==> src/rtl/icache_refill_pkg.sv <==
// icache_refill_pkg: shared types, default geometry and address helpers for the I-cache refill path.
`default_nettype none

package icache_refill_pkg;

  localparam int DEF_SIZE_PC     = 32;
  localparam int DEF_CACHE_WIDTH = 256;
  localparam int DEF_MEM_WIDTH   = 64;

  typedef enum logic [2:0] {
    IDLE  = 3'd0,
    REQ   = 3'd1,
    RECV  = 3'd2,
    WRITE = 3'd3,
    DONE  = 3'd4
  } state_t;

  // Number of memory beats per cache block.
  function automatic int beats_of(input int cache_width, input int mem_width);
    return cache_width / mem_width;
  endfunction

  // Byte-offset bits inside one cache line.
  function automatic int offs_of(input int cache_width);
    return $clog2(cache_width / 8);
  endfunction

  // Beat-counter width; never narrower than one bit.
  function automatic int cnt_w_of(input int beats);
    return (beats > 1) ? $clog2(beats) : 1;
  endfunction

  function automatic logic [63:0] line_align(input logic [63:0] addr, input int unsigned offs);
    return addr & ~((64'd1 << offs) - 64'd1);
  endfunction

endpackage

`default_nettype wire

==> src/rtl/icache_refill_ctrl_line_buffer.sv <==
// refill_line_buffer: collects memory beats into one cache block at a beat-indexed slot.
`default_nettype none

module refill_line_buffer #(
  parameter int CACHE_WIDTH = 256,
  parameter int MEM_WIDTH   = 64,
  parameter int CNT_W       = 2
) (
  input  logic                   clk,
  input  logic                   reset,
  input  logic                   wr_en,
  input  logic [CNT_W-1:0]       beat_idx,
  input  logic [MEM_WIDTH-1:0]   beat_data,
  output logic [CACHE_WIDTH-1:0] block
);

  localparam int NBEATS = CACHE_WIDTH / MEM_WIDTH;

  always_ff @(posedge clk or negedge reset) begin
    if (!reset) begin
      block <= '0;
    end else begin
      for (int b = 0; b < NBEATS; b++) begin
        if (wr_en && (beat_idx == CNT_W'(b))) begin
          block[b*MEM_WIDTH +: MEM_WIDTH] <= beat_data;
        end
      end
    end
  end

endmodule

`default_nettype wire

==> src/rtl/icache_refill_ctrl.sv <==
// icache_refill_ctrl: fetches a missed I-cache line from lower memory and writes it
// back through the cache fill port in a single cycle.
`default_nettype none

module icache_refill_ctrl
  import icache_refill_pkg::*;
#(
  parameter int SIZE_PC     = DEF_SIZE_PC,
  parameter int CACHE_WIDTH = DEF_CACHE_WIDTH,
  parameter int MEM_WIDTH   = DEF_MEM_WIDTH
) (
  input  logic                   clk,
  input  logic                   reset,
  input  logic                   miss_i,
  input  logic [SIZE_PC-1:0]     missAddr_i,
  output logic                   memReq_o,
  output logic [SIZE_PC-1:0]     memAddr_o,
  input  logic                   memReqAck_i,
  input  logic                   memDataValid_i,
  input  logic [MEM_WIDTH-1:0]   memData_i,
  output logic                   wrEnable_o,
  output logic [SIZE_PC-1:0]     wrAddr_o,
  output logic [CACHE_WIDTH-1:0] instBlock_o,
  output logic                   busy_o,
  output logic [15:0]            fillCount_o
);

  localparam int NBEATS    = beats_of(CACHE_WIDTH, MEM_WIDTH);
  localparam int LINE_OFFS = offs_of(CACHE_WIDTH);
  localparam int CNT_W     = cnt_w_of(NBEATS);
  localparam logic [CNT_W-1:0] LAST_BEAT = CNT_W'(NBEATS - 1);

  state_t             state;
  state_t             state_nxt;
  logic [CNT_W-1:0]   beat_cnt;
  logic [15:0]        fill_count;
  logic [SIZE_PC-1:0] miss_line;
  logic               beat_wr;
  logic               last_beat;

  assign miss_line   = SIZE_PC'(line_align(64'(missAddr_i), LINE_OFFS));
  assign beat_wr     = (state == RECV) && memDataValid_i;
  assign last_beat   = beat_wr && (beat_cnt == LAST_BEAT);
  assign fillCount_o = fill_count;

  always_ff @(posedge clk or negedge reset) begin
    if (!reset) begin
      state <= IDLE;
    end else begin
      state <= state_nxt;
    end
  end

  always_comb begin
    state_nxt = state;
    case (state)
      IDLE:    if (miss_i)      state_nxt = REQ;
      REQ:     if (memReqAck_i) state_nxt = RECV;
      RECV:    if (last_beat)   state_nxt = WRITE;
      WRITE:   state_nxt = DONE;
      DONE:    state_nxt = IDLE;
      default: state_nxt = IDLE;
    endcase
  end

  // Strobes are registered from the next state so they line up with the state itself.
  always_ff @(posedge clk or negedge reset) begin
    if (!reset) begin
      memReq_o   <= 1'b0;
      wrEnable_o <= 1'b0;
      busy_o     <= 1'b0;
      memAddr_o  <= '0;
      wrAddr_o   <= '0;
      beat_cnt   <= '0;
    end else begin
      memReq_o   <= (state_nxt == REQ);
      wrEnable_o <= (state_nxt == WRITE);
      busy_o     <= (state_nxt != IDLE);
      if ((state == IDLE) && miss_i) begin
        memAddr_o <= miss_line;
      end
      if (state_nxt == WRITE) begin
        wrAddr_o <= memAddr_o;
      end
      if (state == REQ) begin
        beat_cnt <= '0;
      end else if (beat_wr) begin
        beat_cnt <= beat_cnt + 1'b1;
      end
    end
  end

  always_ff @(posedge clk or negedge reset) begin
    if (!reset) begin
      fill_count <= '0;
    end else if ((state_nxt == WRITE) && (fill_count != 16'hFFFF)) begin
      fill_count <= fill_count + 16'd1;
    end
  end

  refill_line_buffer #(
    .CACHE_WIDTH (CACHE_WIDTH),
    .MEM_WIDTH   (MEM_WIDTH),
    .CNT_W       (CNT_W)
  ) u_line_buffer (
    .clk       (clk),
    .reset     (reset),
    .wr_en     (beat_wr),
    .beat_idx  (beat_cnt),
    .beat_data (memData_i),
    .block     (instBlock_o)
  );

endmodule

`default_nettype wire

==> config.mk <==
export PLATFORM = ihp-sg13g2
export DESIGN_NAME = icache_refill_ctrl
export DESIGN_NICKNAME = d
export VERILOG_FILES = /design/src/rtl/icache_refill_pkg.sv /design/src/rtl/icache_refill_ctrl_line_buffer.sv /design/src/rtl/icache_refill_ctrl.sv
export SDC_FILE = /design/constraint.sdc
export NUM_CORES = 1
export LEC_CHECK = 0
export ABC_AREA = 1
export BUFFER_PORTS_ARGS = -buffer_cell sg13g2_buf_2
export CAP_MARGIN = 20
export CORE_MARGIN = 17
export CORE_UTILIZATION = 47
export CTS_BUF_LIST = sg13g2_buf_8
export DETAILED_ROUTE_END_ITERATION = 8
export PLACE_DENSITY = 0.81
export SETUP_SLACK_MARGIN = 0.1
export SLEW_MARGIN = 20
export SYNTH_ARGS = -nofsm -noshare
export SYNTH_HDL_FRONTEND = slang
export SYNTH_SLANG_ARGS = --single-unit
export TNS_END_PERCENT = 10
==> constraint.sdc <==
create_clock -name clk -period 1.7 [get_ports clk]
set_input_delay 0.17 -clock clk [delete_from_list [all_inputs] [get_ports clk]]
set_output_delay 0.17 -clock clk [all_outputs]
set_load 0.01 [all_outputs]
==> run_results.csv, run 1 <==
group,metric,value,unit
run_status,status,"finished clean",
pwr,vdd_drop_max,0.01884,V
route,postRouteAntennaNets,0,
layout,final_cells,1865,
critical_path,arrival,1730,ps
clocking,postCtsHoldBufs,0,
sta,setup_tns,0,ps
sta,rsz0062_at_grt,"yes",
logic_synthesis,yosys_warnings,1,
logic_synthesis,synth_most_common_cell,"dfrbpq_1",
route,wire_per_inst,30.42,um
logic_synthesis,ys_ff_latch,334,
critical_path,cp_max_fo,7,
clocking,cts_tree,"built",
clocking,htree_levels,3,
grt,grt_pass1_vias,11130,
floorplanning,die_area,66580,sq um
logic_synthesis,synth_comb_area_leader,"simple AND/OR/NAND/NOR gates",
layout,antenna_cells,0,
floorplanning,io_pins,440,
critical_path,required,1870,ps
logic_synthesis,synth_area,23590,sq um
critical_path,slowest_stage,"dfrbpq_2",
sta,drv_fanout,0,
placement,dp_hpwl,45.44,mm
sta,maxSlewHeadroom,85.96,%
route,num_vias,10780,
critical_path,cp-end-kind,"register",
logic_synthesis,synth_top_area_cell,"dfrbpq_1",
logic_synthesis,synth.avg_cell_area,18.95,sq um
sta,hold_violations,0,
route,drt_iter0_drc,594,
clocking,root_buffer,"buf_8",
sta,fin_worst_skew,7.154,ps
floorplanning,die_h,258.0,um
grt,antenna_found_initial,0,
sta,period_share,91.43,%
layout,final_area,29950,sq um
floorplanning,rows,58,
logic_synthesis,syn_inst,1245,
floorplanning,start_util,48.11,%
placement,placed_cells,1796,
layout,nNetsFinal,1961,
floorplanning,tapCellCount,0,
critical_path,critical-path-max-stage-delay,200,ps
logic_synthesis,synth_top_area_share,69.36,%
placement,numPortBuffers,424,
route,firstDrtPassIters,4,
job,maxCapViolCount,0,
floorplanning,die_w,258.0,um
sta,max_freq,0.6434,GHz
layout,drive_above_1_share,28.69,%
grt,grt_pass1_wl,82.60,mm
logic_synthesis,synth_mux_area_share,0,%
sta,drv_slew,0,
route,drc_errors,0,
pwr,p_leak,1397,nW
layout,area_growth,26.97,%
clocking,cts_sinks,334,
critical_path,path_class,"register to register",
sta,worstMarginPinSlew,352.1,ps
floorplanning,core,49040,sq um
hold_path,hp-class,"input pin to register",
placement,placed_cell_area,28480,sq um
logic_synthesis,synth-compound-area-share,12.19,%
sta,finalCriticalPeriod,1554,ps
placement,gp_congestion,0.6208,
logic_synthesis,yosysSeqAreaShare,69.36,%
grt,overflow,0,
logic_synthesis,synth_cell_types,21,
clocking,cts_buffers,51,
route,via_per_inst,5.778,
clocking,path_clk_slew,40,ps
critical_path,worstPathBufferInverterCount,4,
grt,grt_max_degree,9,
logic_synthesis,yosys.area_share.simple,12.63,%
logic_synthesis,synthTopCellsByCount,"dfrbpq_1, nand2_1, o21ai_1",
sta,hold_ws,58.70,ps
logic_synthesis,yosys.area_share.xor_xnor,0.4922,%
sta,finalSetupViolCount,0,
pwr,power.density,789.1,nW/um^2
logic_synthesis,ys_top_cells_by_area,"dfrbpq_1, o21ai_1, nand2_1, buf_1, inv_1",
clocking,max-clock-path-buffers,3,
critical_path,critPathLaunchType,"register",
route,drt-total-wl,56.74,mm
grt,grt_usage,10.63,%
critical_path,cp_top_family,"simple AND/OR/NAND/NOR gates",
critical_path,path_cells,"inv_2 -> nor3_2 -> nand4_1 -> buf_2 -> nor3_2 -> nand4_1 -> buf_2 -> nor3_2 -> nand3_1 -> buf_2 -> nand3_1 -> nand2_1",
logic_synthesis,synthFlopType,"dfrbpq_1",
clocking,clkLatencyLatePin,290,ps
[cells in the final DEF, fill, tap and decap left out]
cell / instances
nor3_1: 2
dfrbpq_2: 3
nor2b_1: 4
dfrbpq_1: 331
nor3_2: 3
buf_1: 175
nor2_1: 35
buf_4: 12
o21ai_1: 287
nand2_1: 305
tielo: 10
buf_2: 448
nand2b_1: 2
inv_2: 4
a21oi_1: 30
nand4_1: 3
xor2_1: 3
nand3_1: 35
xnor2_1: 5
nand2_2: 2
buf_8: 61
inv_1: 103
nor2_2: 2
[tightest hold or removal path, cell delays in order]
cell and delay (ps):
buf_2 50, nor2_1 30, a21oi_1 30
[sequential cells by signal (all words and copies together) (netlist names)]
register             count
busy_o                   1
memReq_o                 1
u_line_buffer.block    256
state                    3
beat_cnt                 2
fillCount_o             16
wrEnable_o               1
memAddr_o               27
wrAddr_o                27
[path summary, 6_finish.rpt]
kind | startpoint | depth (start not counted) | endpoint | slack (ps)
hold reg to reg | u_line_buffer.block[101] | 2 | u_line_buffer.block[101] | 290
min in group asynchronous | reset | 1 | memAddr_o[22] | 170
hold / removal | missAddr_i[27] | 3 | memAddr_o[27] | 60
setup reg to reg | fillCount_o[3] | 12 | fillCount_o[1] | 150
max in group asynchronous | reset | 5 | u_line_buffer.block[174] | 800
setup / recovery | fillCount_o[3] | 12 | fillCount_o[1] | 150
[per-layer routing]
metal	vias up	GRT usage (%)	wire (um)
Metal1	5525	-	-
Metal2	5093	24.75	28610
Metal3	158	18.24	27130
Metal4	0	0.1425	1003
Metal5	-	0	0
[cell type report]
cell class | instances | area (sq um)
Fill cell | 2451 | 19090
Clock inverter | 1 | 7.258
Sequential cell | 334 | 16370
Inverter | 106 | 582.4
Clock buffer | 57 | 1344
Multi-Input combinational cell | 718 | 5975
Timing Repair Buffer | 639 | 5603
Tie cell | 10 | 72.58
[kinds of logic (layout without fill, tap and decap cells)]
logic type / after synthesis / in the layout
simple gates: 393 / 393
xor+xnor: 8 / 8
other cells: 1 / 10
compound gates: 317 / 317
flops: 334 / 334
buf+inv: 192 / 803
[through the flow]
step | setup slack [ps] | total power [W] | utilization, %
floorplan | 42.19 | 0.01644 | -
global placement | 173.0 | 0.01910 | 58.05
detailed placement | 110.2 | 0.01931 | 58.08
CTS | 93.51 | 0.02366 | 60.84
global route | 5.497 | 0.02450 | 61.08
finish | 145.8 | 0.02364 | 61.08
[power by group]
part	internal [W]	switching [W]	total [W]
Sequential	0.0139	0.000865	0.0147
Clock	0.00247	0.00193	0.00440
Combinational	0.00192	0.00258	0.00450
Total	0.0183	0.00538	0.0236
[repair_timing]
item,4_1_cts,5_1_grt
endpoints found under the setup margin,6,36
resized for setup,1,10
pin swaps,0,2
hold endpoints to repair,0,0
setup buffers,0,11
Power figures use the tool's default switching activity.
==> run 2: changes to the inputs <==
CELL_PAD_IN_SITES_DETAIL_PLACEMENT = 1   (was default)
CELL_PAD_IN_SITES_GLOBAL_PLACEMENT = 1   (was default)
CORE_UTILIZATION = 38   (was 47)
PLACE_DENSITY = 0.82   (was 0.81)
==> run 2 against run 1 <==
  * Sequential cell count stayed put
  * Fmax is 3.1% higher
  * Non-clock buffer count is 13 lower
  * Clock power hardly changed
  * Core utilization is 12 points lower
  * Highest routed layer unchanged
==> run_results.csv, run 2 (same netlist as run 1, synthesis figures left out) <==
group,metric,value,unit
critical_path,cp-end-kind,"register",
pwr,p_leak,1953,nW
route,drt_iter0_drc,581,
layout,area_growth,26.63,%
clocking,path_clk_slew,40,ps
clocking,max-clock-path-buffers,3,
sta,finalCriticalPeriod,1508,ps
sta,fin_worst_skew,14.14,ps
sta,max_freq,0.6631,GHz
sta,maxSlewHeadroom,86.52,%
layout,final_common_cell,"buf_2",
clocking,cts_buffers,51,
grt,antenna_found_initial,0,
pwr,power.total,0.02376,W
floorplanning,rows,65,
critical_path,reg2reg_slack,190,ps
pwr,comb_power_share,19.3,%
floorplanning,start_util,38.62,%
layout,most-common-layout-cells,"buf_2, dfrbpq_1, nand2_1, o21ai_1, buf_1",
route,drt-total-wl,62.14,mm
layout,drive_above_1_share,29.27,%
floorplanning,die_area,80180,sq um
clocking,cts_tree,"built",
floorplanning,core,61090,sq um
sta,drv_fanout,0,
route,wire_per_inst,33.55,um
route,via_per_inst,5.831,
grt,grt_usage,9.799,%
pwr,intPower,0.01827,W
sta,setup_tns,0,ps
floorplanning,die_w,283.2,um
route,firstDrtPassIters,5,
grt,grt_max_degree,9,
sta,rsz0062_at_grt,"yes",
placement,numPortBuffers,424,
pwr,p_switching,0.005493,W
clocking,root_buffer,"buf_8",
sta,period_share,88.71,%
critical_path,critPathLaunchType,"register",
sta,setup_ws,191.9,ps
placement,pre_cts_slack,82.58,ps
layout,regMostFlops,"u_line_buffer.block",
route,drc_errors,0,
pwr,pwr-share-seq,62.1,%
run_status,status,"finished clean",
job,maxCapViolCount,0,
route,postRouteAntennaNets,0,
layout,antenna_cells,0,
pwr,vdd_drop_max,0.01063,V
grt,grt_pass1_wl,90.81,mm
floorplanning,die_h,283.2,um
route,num_vias,10800,
placement,dp_hpwl,50.21,mm
sta,hold_violations,0,
layout,fillers,4086,
hold_path,hp-class,"input pin to register",
layout,reg_top3,"u_line_buffer.block: 256 flops, memAddr_o: 27 flops, wrAddr_o: 27 flops",
clocking,postCtsHoldBufs,0,
sta,drv_slew,0,
grt,grt_pass1_vias,11600,
pwr,power.density,795.5,nW/um^2
clocking,htree_levels,3,
sta,finalSetupViolCount,0,
floorplanning,tapCellCount,0,
floorplanning,io_pins,440,
grt,overflow,0,
pwr,swShare,23.12,%
sta,worstMarginPinSlew,337.9,ps
placement,gp_congestion,0.6132,
clocking,clkLatencyLatePin,290,ps
critical_path,required,1860,ps
layout,largest_reg_flops,256,
layout,nNetsFinal,1948,
critical_path,arrival,1670,ps
critical_path,path_class,"register to register",
pwr,power_frac_clock,18.6,%
sta,hold_ws,55.55,ps
clocking,cts_sinks,334,
critical_path,cp_max_fo,8,
## run 2: changes by cell type in the layout (fill, tap and decap cells not counted), sizes merged
| cell | previous run | this run |
|---|---|---|
| buf | 696 | 683 |
## run 2: power groups by stage
stage	registers [W]	logic (W)	clock network, W
6_report	0.0148	0.00459	0.00442
5_1_grt	0.0149	0.00503	0.00476
4_1_cts	0.0148	0.00461	0.00446
3_5_place_dp	0.0148	0.00460	0
3_3_place_gp	0.0148	0.00437	0
2_1_floorplan	0.0151	0.00138	0
## run 2: final cells by class
class	instances	area (sq um)	area share, %
flip-flops and latches	334	16370	54.80
multi-input cells	718	5978	20.01
repair buffers	626	5518	18.47
clock buffers	57	1344	4.501
inverters	106	582.4	1.950
tie cells	10	72.58	0.2430
clock inverters	1	7.258	0.02430
## run 2: worst paths after layout
| kind | to | startpoint | cells after the start |
|---|---|---|---|
| max | fillCount_o[1] | fillCount_o[0] | 11 |
| min | memReq_o | memReqAck_i | 2 |
| max reg2reg | fillCount_o[1] | fillCount_o[0] | 11 |
| min reg2reg | u_line_buffer.block[12] | u_line_buffer.block[12] | 2 |
| max in group asynchronous | u_line_buffer.block[130] | reset | 4 |
| min in group asynchronous | u_line_buffer.block[200] | reset | 2 |
## run 2: routing by layer
layer   share of wire, %  GRT usage [%]  up-vias  routed length (um)
Metal3                47          16.53      129               29280
Metal1                 -              -     5495                   -
Metal4               1.4         0.1124        0                 847
Metal2                52          23.20     5175               32020
Metal5                 0              0        -                   0
## run 2: critical path, cell delays in order (launching register included)
cell and delay [ps]:
dfrbpq_2 190, nand2_2 70, nor3_2 90, nand4_1 160
nor3_2 110, nand4_1 120, buf_2 120, nor3_2 100
nand3_1 170, buf_4 140, nand3_1 40, nand2_1 60
## run 2: what timing repair did
item,4_1_cts,5_1_grt
endpoints found under the setup margin,9,159
setup buffers,1,5
pin swaps,0,5
resized for setup,0,24
## run 2: per-stage QoR
stage	utilization [%]	instances	area [sq um]
global route	48.90	1852	29870
CTS	48.70	1847	29750
detailed placement	46.47	1788	28390
global placement	46.44	1785	28370
finish	48.90	1852	29870
floorplan	-	1254	23660
==> run 3: changes to the inputs <==
CORE_UTILIZATION = 42   (was 38)
PLACE_DENSITY = 0.86   (was 0.82)
clock period = 1.5 ns   (was 1.7 ns; I/O delays follow)
==> run 3 against run 2 <==
  * The run now ends with setup timing unresolved
  * Via count rose by 0.82%
  * Worst setup slack got worse by 220 ps
  * Register-to-register slack got worse by 220 ps
  * Combinational power rose by 14%
  * Design area rose by 1.3%
  * Critical endpoint is now fillCount_o[4]
  * Highest routed layer unchanged
==> run_results.csv, run 3 (same netlist as run 1, synthesis figures left out) <==
group,metric,value,unit
pwr,power_frac_clock,18.5,%
floorplanning,start_util,42.54,%
hold_path,worstHoldStart,"missAddr_i[26]",
pwr,swShare,23.24,%
clocking,max-clock-path-buffers,3,
sta,worstMarginPinSlew,249.1,ps
critical_path,required,1660,ps
floorplanning,io_pins,440,
hold_path,holdPathStages,3,
hold_path,holdPathEnd,"memAddr_o[26]",
critical_path,reg2reg_depth,12,
run_status,failed_checks,"setup timing",
layout,most-common-layout-cells,"buf_2, dfrbpq_1, nand2_1, o21ai_1, buf_1",
route,postRouteAntennaNets,0,
hold_path,hp-class,"input pin to register",
sta,period_share,101.7,%
route,drt-total-wl,62.97,mm
clocking,postCtsHoldBufs,0,
critical_path,r2r-start,"fillCount_o[0]",
grt,grt_pass1_vias,11650,
layout,largest_reg_flops,256,
sta,maxSlewHeadroom,90.07,%
floorplanning,tapCellCount,0,
route,drc_errors,0,
pwr,pwr-share-seq,62.1,%
placement,dp_hpwl,50.06,mm
sta,drv_fanout,0,
route,via_per_inst,5.779,
pwr,vdd_drop_max,0.01440,V
floorplanning,core,55460,sq um
floorplanning,die_w,271,um
placement,numPortBuffers,424,
layout,regMostFlops,"u_line_buffer.block",
grt,grt_pass1_wl,92.04,mm
route,firstDrtPassIters,4,
floorplanning,rows,62,
clocking,cts_buffers,51,
grt,grt_max_degree,9,
pwr,comb_power_share,19.4,%
run_status,status,"finished, violations left",
job,maxCapViolCount,0,
sta,fin_worst_skew,12.20,ps
critical_path,arrival,1690,ps
clocking,clkLatencyLatePin,290,ps
layout,antenna_cells,0,
critical_path,path_class,"register to register",
sta,rsz0062_at_grt,"yes",
clocking,htree_levels,3,
pwr,power.density,892.9,nW/um^2
sta,finalSetupViolCount,5,
clocking,root_buffer,"buf_8",
sta,finalCriticalPeriod,1526,ps
critical_path,reg2reg_slack,-30,ps
route,drt_iter0_drc,593,
layout,final_cells,1884,
layout,final_util,54.55,%
layout,multi_input_area,5995,sq um
floorplanning,die_area,73440,sq um
layout,seq_area,16370,sq um
route,num_vias,10890,
critical_path,cp_max_fo,8,
grt,overflow,0,
critical_path,cp-end-kind,"register",
sta,drv_slew,0,
floorplanning,die_h,271,um
pwr,p_leak,1573,nW
clocking,cts_tree,"built",
sta,max_freq,0.6555,GHz
layout,area_growth,28.24,%
sta,setup_ws,-25.64,ps
layout,fillers,3675,
layout,nNetsFinal,1979,
route,wire_per_inst,33.42,um
grt,antenna_found_initial,0,
sta,hold_violations,0,
placement,placed_cells,1803,
critical_path,critPathLaunchType,"register",
pwr,p_switching,0.006277,W
critical_path,r2r_end,"fillCount_o[4]",
clocking,cts_sinks,334,
layout,drive_above_1_share,29.72,%
layout,final_common_cell,"buf_2",
placement,gp_congestion,0.6091,
layout,reg_top3,"u_line_buffer.block: 256 flops, memAddr_o: 27 flops, wrAddr_o: 27 flops",
grt,grt_usage,10.76,%
clocking,path_clk_slew,30,ps
pwr,intPower,0.02073,W
==> run 3: cell types whose count changed in the layout (fill, tap and decap cells not counted), sizes merged <==
cell  delta
inv      +1
buf     +31
==> run 3: critical path, cell delays in order (launching register included) <==
cell and delay (ps):
dfrbpq_2 190, nand2_2 60, nor3_2 80, nand4_1 160, nor3_2 130, nand4_1 140, buf_4 120, nor2_2 60
nand3_1 130, nand2_2 90, buf_8 100, nand3_1 70, nand2_1 60
==> run 3: cell type report <==
cell class / instances / share of cell area [%]
multi-input cells: 718 / 19.82
clock inverters: 2 / 0.03598
tie cells: 10 / 0.2399
clock buffers: 57 / 4.444
flip-flops and latches: 334 / 54.10
repair buffers: 657 / 19.43
inverters: 106 / 1.931
==> run 3: routing by layer <==
metal   vias to the layer above  GRT usage [%]  wire length [um]
Metal1                     5569              -                 -
Metal2                     5213          26.19             33590
Metal3                      106          17.63             28640
Metal4                        0        0.07002               740
Metal5                        -              0                 0
==> run 3: power groups by stage <==
stage	Sequential, W	Clock, W	Combinational (W)
global placement	0.0168	0	0.00495
floorplan	0.0171	0	0.00157
detailed placement	0.0169	0	0.00522
CTS	0.0168	0.00505	0.00524
global route	0.0170	0.00536	0.00573
finish	0.0168	0.00500	0.00523
==> run 3: worst max path at each step <==
stage                    from                       to  slack, ps  cells past startpoint
4_1_cts              state[2]  u_line_buffer.block[71]         40                      8
3_5_place_dp   fillCount_o[3]           fillCount_o[3]        -50                     10
2_1_floorplan  fillCount_o[0]           fillCount_o[9]       -160                     11
3_3_place_gp   fillCount_o[3]           fillCount_o[0]         50                     10
5_1_grt        fillCount_o[0]           fillCount_o[4]       -160                     12
6_report       fillCount_o[0]           fillCount_o[4]        -30                     12
==> run 3: what timing repair did <==
item	in CTS	in global routing
hold endpoints to repair	0	0
setup buffers	16	6
gates cloned	0	0
resized for setup	10	28
pin swaps	1	6
setup endpoints to repair	99	237
==> run 3: through the flow <==
step	setup WS, ps	area (sq um)	TNS, ps	total power (W)	hold slack [ps]
2_1_floorplan	-157.8	23660	-1991	0.01863	247.0
3_3_place_gp	51.67	28590	0	0.02173	276.3
3_5_place_dp	-50.85	28610	-395.2	0.02208	280.4
4_1_cts	37.00	30110	0	0.02707	7.116
5_1_grt	-162.1	30250	-1981	0.02806	5.809
6_report	-25.64	30250	-41.00	0.02701	35.46
